$ cat src/rtl/muldiv_unit_if.sv
// Handshake and operand/result bundle between the EX stage and muldiv_unit.
// The EX stage drives through the master modport; the engine uses the slave modport.
interface muldiv_unit_if #(
    parameter int unsigned DATA_WIDTH = 32,
    parameter int unsigned OP_WIDTH   = 2
);
    logic                  start;
    logic [OP_WIDTH-1:0]   op;
    logic [DATA_WIDTH-1:0] operand_1;
    logic [DATA_WIDTH-1:0] operand_2;
    logic                  flush;
    logic                  busy;
    logic                  done;
    logic [DATA_WIDTH-1:0] hi_result;
    logic [DATA_WIDTH-1:0] lo_result;

    modport master (
        output start, op, operand_1, operand_2, flush,
        input  busy, done, hi_result, lo_result
    );

    modport slave (
        input  start, op, operand_1, operand_2, flush,
        output busy, done, hi_result, lo_result
    );
endinterface

$ cat src/rtl/muldiv_unit.sv
// Iterative signed/unsigned multiply/divide engine with start/busy/done handshake and flush abort.
// Optional MULDIV_FASTPATH_EN: zero-operand multiplies and divide-by-zero skip the CALC phase.
module muldiv_unit #(
    parameter int unsigned DATA_WIDTH = 32,
    parameter int unsigned OP_WIDTH   = 2
) (
    input  logic          clk,
    input  logic          rst_n,
    muldiv_unit_if.slave  bus
);

    localparam int unsigned W     = DATA_WIDTH;
    localparam int unsigned DW    = 2 * DATA_WIDTH;
    localparam int unsigned CNT_W = (DATA_WIDTH > 1) ? $clog2(DATA_WIDTH) : 1;

    typedef enum logic [2:0] {
        S_IDLE = 3'd0,
        S_PREP = 3'd1,
        S_CALC = 3'd2,
        S_FIX  = 3'd3,
        S_DONE = 3'd4
    } state_e;

    state_e           state_q, state_d;
    logic             is_div_q, is_div_d;
    logic             is_uns_q, is_uns_d;
    logic [W-1:0]     a_q, a_d;
    logic [W-1:0]     b_q, b_d;
    logic [DW-1:0]    acc_q, acc_d;
    logic [W-1:0]     opb_q, opb_d;
    logic [CNT_W-1:0] cnt_q, cnt_d;
    logic             res_neg_q, res_neg_d;
    logic             rem_neg_q, rem_neg_d;
    logic             zero_q, zero_d;
    logic             busy_q, busy_d;
    logic             done_q, done_d;
    logic [W-1:0]     hi_q, hi_d;
    logic [W-1:0]     lo_q, lo_d;

    logic [W-1:0]  abs_a, abs_b;
    logic          a_neg, b_neg;
    logic [W:0]    mul_sum;
    logic [W:0]    div_rem;
    logic [W:0]    div_diff;
    logic [DW-1:0] acc_neg;
    logic [W-1:0]  quo_neg, rem_neg_val;
    logic          mul_zero_c;

    // Datapath helpers shared by PREP, CALC and FIX
    always_comb begin
        a_neg       = ~is_uns_q & a_q[W-1];
        b_neg       = ~is_uns_q & b_q[W-1];
        abs_a       = a_neg ? (~a_q + W'(1)) : a_q;
        abs_b       = b_neg ? (~b_q + W'(1)) : b_q;
        mul_sum     = {1'b0, acc_q[DW-1:W]} + {1'b0, opb_q};
        div_rem     = {acc_q[DW-1:W], acc_q[W-1]};
        div_diff    = div_rem - {1'b0, opb_q};
        acc_neg     = ~acc_q + DW'(1);
        quo_neg     = ~acc_q[W-1:0] + W'(1);
        rem_neg_val = ~acc_q[DW-1:W] + W'(1);
        mul_zero_c  = ~is_div_q & ((a_q == '0) | (b_q == '0));
    end

    always_comb begin
        state_d   = state_q;
        is_div_d  = is_div_q;
        is_uns_d  = is_uns_q;
        a_d       = a_q;
        b_d       = b_q;
        acc_d     = acc_q;
        opb_d     = opb_q;
        cnt_d     = cnt_q;
        res_neg_d = res_neg_q;
        rem_neg_d = rem_neg_q;
        zero_d    = zero_q;
        hi_d      = hi_q;
        lo_d      = lo_q;

        unique case (state_q)
            S_IDLE: begin
                if (bus.start && !bus.flush) begin
                    is_div_d = bus.op[1];
                    is_uns_d = bus.op[0];
                    a_d      = bus.operand_1;
                    b_d      = bus.operand_2;
                    state_d  = S_PREP;
                end
            end
            S_PREP: begin
                if (bus.flush) begin
                    state_d = S_IDLE;
                end else begin
                    res_neg_d = a_neg ^ b_neg;
                    rem_neg_d = a_neg;
                    zero_d    = mul_zero_c;
                    cnt_d     = '0;
                    // Multiply keeps the multiplier in the low half; divide keeps the dividend there
                    if (is_div_q) begin
                        acc_d = {{W{1'b0}}, abs_a};
                        opb_d = abs_b;
                    end else begin
                        acc_d = {{W{1'b0}}, abs_b};
                        opb_d = abs_a;
                    end
                    state_d = S_CALC;
`ifdef MULDIV_FASTPATH_EN
                    if (mul_zero_c || (is_div_q && (b_q == '0))) begin
                        state_d = S_FIX;
                    end
`endif
                end
            end
            S_CALC: begin
                if (bus.flush) begin
                    state_d = S_IDLE;
                end else begin
                    if (is_div_q) begin
                        // Restoring step: subtract only when no borrow
                        acc_d = {div_diff[W] ? div_rem[W-1:0] : div_diff[W-1:0],
                                 acc_q[W-2:0], ~div_diff[W]};
                    end else if (acc_q[0]) begin
                        acc_d = {mul_sum, acc_q[W-1:1]};
                    end else begin
                        acc_d = {1'b0, acc_q[DW-1:1]};
                    end
                    cnt_d = cnt_q + CNT_W'(1);
                    if (cnt_q == CNT_W'(W - 1)) begin
                        state_d = S_FIX;
                    end
                end
            end
            S_FIX: begin
                if (bus.flush) begin
                    state_d = S_IDLE;
                end else begin
                    if (!is_div_q) begin
                        if (zero_q) begin
                            hi_d = '0;
                            lo_d = '0;
                        end else if (res_neg_q) begin
                            hi_d = acc_neg[DW-1:W];
                            lo_d = acc_neg[W-1:0];
                        end else begin
                            hi_d = acc_q[DW-1:W];
                            lo_d = acc_q[W-1:0];
                        end
                    end else if (b_q == '0) begin
                        // Divide by zero: all-ones quotient, remainder is the raw dividend
                        lo_d = '1;
                        hi_d = a_q;
                    end else begin
                        lo_d = res_neg_q ? quo_neg : acc_q[W-1:0];
                        hi_d = rem_neg_q ? rem_neg_val : acc_q[DW-1:W];
                    end
                    state_d = S_DONE;
                end
            end
            S_DONE: begin
                state_d = S_IDLE;
            end
            default: begin
                state_d = S_IDLE;
            end
        endcase

        busy_d = (state_d == S_PREP) || (state_d == S_CALC) || (state_d == S_FIX);
        done_d = (state_d == S_DONE);
    end

    always_ff @(posedge clk or negedge rst_n) begin
        if (!rst_n) begin
            state_q   <= S_IDLE;
            is_div_q  <= 1'b0;
            is_uns_q  <= 1'b0;
            a_q       <= '0;
            b_q       <= '0;
            acc_q     <= '0;
            opb_q     <= '0;
            cnt_q     <= '0;
            res_neg_q <= 1'b0;
            rem_neg_q <= 1'b0;
            zero_q    <= 1'b0;
            busy_q    <= 1'b0;
            done_q    <= 1'b0;
            hi_q      <= '0;
            lo_q      <= '0;
        end else begin
            state_q   <= state_d;
            is_div_q  <= is_div_d;
            is_uns_q  <= is_uns_d;
            a_q       <= a_d;
            b_q       <= b_d;
            acc_q     <= acc_d;
            opb_q     <= opb_d;
            cnt_q     <= cnt_d;
            res_neg_q <= res_neg_d;
            rem_neg_q <= rem_neg_d;
            zero_q    <= zero_d;
            busy_q    <= busy_d;
            done_q    <= done_d;
            hi_q      <= hi_d;
            lo_q      <= lo_d;
        end
    end

    assign bus.busy      = busy_q;
    assign bus.done      = done_q;
    assign bus.hi_result = hi_q;
    assign bus.lo_result = lo_q;

endmodule

$ cat src/flat_wrapper.sv
// flat-port wrapper written by rule: the top's interface ports become plain ports
module muldiv_unit_flat 
#(
    parameter int unsigned DATA_WIDTH = 32,
    parameter int unsigned OP_WIDTH   = 2
)
  (clk, rst_n, bus_start, bus_op, bus_operand_1, bus_operand_2, bus_flush, bus_busy, bus_done, bus_hi_result, bus_lo_result);
  muldiv_unit_if #(.DATA_WIDTH(DATA_WIDTH), .OP_WIDTH(OP_WIDTH)) bus_i ();
  input  logic clk;
  input  logic rst_n;
  input wire logic [$bits(bus_i.start)-1:0] bus_start;
  input wire logic [$bits(bus_i.op)-1:0] bus_op;
  input wire logic [$bits(bus_i.operand_1)-1:0] bus_operand_1;
  input wire logic [$bits(bus_i.operand_2)-1:0] bus_operand_2;
  input wire logic [$bits(bus_i.flush)-1:0] bus_flush;
  output wire logic [$bits(bus_i.busy)-1:0] bus_busy;
  output wire logic [$bits(bus_i.done)-1:0] bus_done;
  output wire logic [$bits(bus_i.hi_result)-1:0] bus_hi_result;
  output wire logic [$bits(bus_i.lo_result)-1:0] bus_lo_result;
  assign bus_i.start = bus_start;
  assign bus_i.op = bus_op;
  assign bus_i.operand_1 = bus_operand_1;
  assign bus_i.operand_2 = bus_operand_2;
  assign bus_i.flush = bus_flush;
  assign bus_busy = bus_i.busy;
  assign bus_done = bus_i.done;
  assign bus_hi_result = bus_i.hi_result;
  assign bus_lo_result = bus_i.lo_result;
  muldiv_unit #(.DATA_WIDTH(DATA_WIDTH), .OP_WIDTH(OP_WIDTH)) u_core (.clk(clk), .rst_n(rst_n), .bus(bus_i));
endmodule
$ cat config.mk
export PLATFORM = asap7
export DESIGN_NAME = muldiv_unit_flat
export DESIGN_NICKNAME = d
export VERILOG_FILES = /design/src/rtl/muldiv_unit_if.sv /design/src/rtl/muldiv_unit.sv /design/src/flat_wrapper.sv
export SDC_FILE = /design/constraint.sdc
export NUM_CORES = 1
export LEC_CHECK = 0
export CAP_MARGIN = 20
export CORE_MARGIN = 1
export CORE_UTILIZATION = 40
export CORNER = BC
export CTS_CLUSTER_SIZE = 24
export DETAILED_ROUTE_END_ITERATION = 12
export DONT_BUFFER_PORTS = 1
export GPL_ROUTABILITY_DRIVEN = 0
export GPL_TIMING_DRIVEN = 0
export PLACE_DENSITY_LB_ADDON = 0.08
export REMOVE_ABC_BUFFERS = 1
export SLEW_MARGIN = 20
export SYNTH_ARGS = -nofsm -noshare
export SYNTH_HDL_FRONTEND = slang
export SYNTH_SLANG_ARGS = --single-unit
$ cat constraint.sdc
# times in ps, capacitances in fF
create_clock -name clk -period 770 [get_ports clk]
set_clock_uncertainty 20 [all_clocks]
set_input_delay 38.5 -clock clk [delete_from_list [all_inputs] [get_ports clk]]
set_output_delay 38.5 -clock clk [all_outputs]
set_load 2 [all_outputs]
==> results.md <==
- Die area: 934 sq um
- Most common cell after layout, fill and taps aside: BUFx2
- Gr ovfl total: 0
- Unrepaired setup endpoints after global routing: no
- Vias: 26100
- Commonest non-fill, non-tap cells in the layout: 330 x BUFx2, 300 x AO21x1, 238 x DFFASRHQNx1, 238 x TIEHIx1, 215 x XNOR2x2
- # DRC: 0
- LEAKAGE: 0.229 uW
- Synth Register Bits: 238
- PortBufs: 0
- Peak supply drop: 3.01 mV
- Yosys cell types: 51
- Worst-margin pin slew: 261 ps
- Vias in the first global route: 23100
- Max_cap viols: 0
- GRT Total Usage: 12.1%
- Reg2reg end: u_core.acc_q[9]$_DFFE_PN0P_
- Slew HR: 18.5%
- Setup_tns: 0 ps
- Path depth of the worst reg2reg path: 8
- Setup crit end: u_core.acc_q[9]$_DFFE_PN0P_
- Initial Util: 40.3%
- Critical path endpoint category: flip-flop
- Syn-to-layout area delta: 12.6%
- Cells after synthesis: 2501
- Largest net degree at the start of global routing: 149
- DRT Pass-1 Iters: 5
- Clock tree from TritonCTS: built
- CTS Sinks: 238
- Min Tclk post-route: 589 ps
- Root Driver: BUFx8
- First-pass GRT wire length: 14.0 mm
- Via density per instance: 8.18
- Height of the die: 30.6 microns
- Avg WL per Cell: 3.06 microns
- Hpwl dp: 7.04 mm
- Clock-pin slew on the worst setup and hold paths: 15 ps
- Setup Viol. Count Final: 0
- CP Max Fanout: 49
- Maximum level of the CTS H-tree: 1
- Crit path kind: reg -> reg
- Hold crit path type: in -> reg
- Number of synthesis warnings: 1
- Cell Area, Synth: 326 sq um
- Hold WS: 5.59 ps
- WL M2: 3.86 mm
- Slew Viols, Final: 0
- Reg2Reg Setup Slack: 181 ps
- WL final: 9.73 mm
- Reg-to-reg startpoint: u_core.state_q[1]$_DFF_PN0_
- Worst-Skew Late Latency: 69 ps
- Period utilisation layout: 76.4%
- PwrDens: 12700 nW/um^2
- I/O pin total: 136
- Achievable Freq: 1700 MHz
- CTS Buf Count: 16
- M4 wire len: 690 microns
- Main synth FF type: DFFASRHQNx1
- Critical Path RT: 801 ps
- Startpoint class of the critical path: flip-flop
- CP Data Arrival Time: 620 ps
- WL M3: 4.92 mm
- Num rows: 105
- Final nets: 2982
- Share of cells above drive strength 1: 43.2%
- DRT antenna net count: 0
- Status: complete, no violations
- Ant diodes: 0
- Register area share after synthesis: 27.7%
- CTS Buffer Depth: 3
- Origin of the worst setup path: u_core.state_q[1]$_DFF_PN0_
- Mapped Avg Cell Area: 0.130 sq um
- Die W: 30.6 microns
- Core region area: 808 sq um
- Layout Utilization: 45.4%
- Total Power: 4650 uW
- Fraction of registers with async set/reset: 100%
- DR iter-0 viols: 657
- Hold Vio Cnt, Final: 0
-- final cells by class --
cell class                 count  area, sq um
fill                        4143          441
multi-input combinational   1903          213
sequential                   238         90.2
timing repair buffer         360         32.0
tie                          238         10.4
tap                          263         7.67
inverter                     153         6.78
clock buffer                  23         6.04
clock inverter                 5        0.671
-- cell families (layout without fill, tap and decap cells) --
family / count (synthesis) / in the layout / share of synthesized area (%)
fa+ha+maj: 38 / 38 / 1.57
other cells: 1 / 238 / 0.0134
xor+xnor: 301 / 301 / 14.9
simple gates: 750 / 750 / 21.2
buf+inv: 359 / 541 / 6.95
flops: 238 / 238 / 27.7
compound gates: 814 / 814 / 27.7
-- how the worst min path moves through the flow --
stage          cells past startpoint  slack [ps]                                  from                                    to
2_1_floorplan                      0           2                                 rst_n             u_core.a_q[0]$_DFFE_PN0P_
3_3_place_gp                       1          19  u_core.bus.lo_result[27]$_DFFE_PN0P_  u_core.bus.lo_result[27]$_DFFE_PN0P_
3_5_place_dp                       1          19  u_core.bus.lo_result[27]$_DFFE_PN0P_  u_core.bus.lo_result[27]$_DFFE_PN0P_
4_1_cts                            3         0.7                             bus_flush           u_core.cnt_q[0]$_DFFE_PN0P_
5_1_grt                            5         0.4                      bus_operand_2[0]             u_core.b_q[0]$_DFFE_PN0P_
6_report                           5           6                      bus_operand_2[0]             u_core.b_q[0]$_DFFE_PN0P_
-- cell usage after synthesis, types with 16 or more instances --
cell type / number / share of area (%)
AO21x1: 300 / 8.0
OR2x2: 87 / 2.3
BUFx3: 18 / 0.48
AND5x1: 16 / 0.57
OR3x1: 54 / 1.4
XOR2x2: 70 / 3.4
AND3x1: 107 / 2.9
DFFASRHQNx1: 238 / 28
MAJx2: 36 / 1.4
OA21x2: 101 / 3.2
AO32x1: 19 / 0.68
NOR2x1: 117 / 3.1
AO221x1: 38 / 1.7
XNOR2x2: 215 / 11
OR4x1: 17 / 0.53
AND2x2: 155 / 4.2
BUFx2: 177 / 4.0
AOI21x1: 82 / 2.9
OA211x2: 126 / 4.5
NAND2x1: 115 / 3.1
AND4x1: 55 / 1.7
OAI21x1: 62 / 2.2
XNOR2x1: 16 / 0.86
OA22x2: 22 / 0.98
INVx1: 151 / 2.0
-- registers in the layout, indices dropped and copies added (netlist names), 2 cells and up --
signal                flops
u_core.cnt_q              5
u_core.acc_q             64
u_core.a_q               32
u_core.b_q               32
u_core.bus.lo_result     32
u_core.bus.hi_result     32
u_core.opb_q             32
u_core.state_q            2
-- report_power, final --
group	internal [uW]	switching (uW)	total (uW)
clock	223	188	411
combinational	1780	1300	3080
sequential	695	459	1150
total	2700	1940	4650
-- worst max-delay path, stage by stage, from the launching register on --
cell and delay, ps:
DFFASRHQNx1 67, INVx1 15, AND3x1 49, NAND2x1 115, AND2x2 91, INVx2 72
OA21x2 44, OAI21x1 6, OA21x2 17
-- routing by layer --
layer	global-route usage (%)	vias to the layer above	share of wire (%)
M1	-	9290	-
M2	28.7	15200	40
M3	26.1	1443	51
M4	1.79	169	7.1
M5	2.08	0	2.6
M6	0	0	0
M7	0	-	0
-- per-stage QoR --
step	area, sq um	std cells	setup WS [ps]
6_report	367	3183	181
5_1_grt	367	3183	172
4_1_cts	366	3180	194
3_5_place_dp	336	2824	192
3_3_place_gp	328	2795	-801
2_1_floorplan	321	2532	-276
-- timing repair --
item / 4_1_cts / 5_1_grt
gates resized for setup: 0 / 0
setup buffers: 0 / 0
endpoints found under the hold margin: 158 / 0
hold buffers: 328 / 0
(Power assumes the default switching activity.)
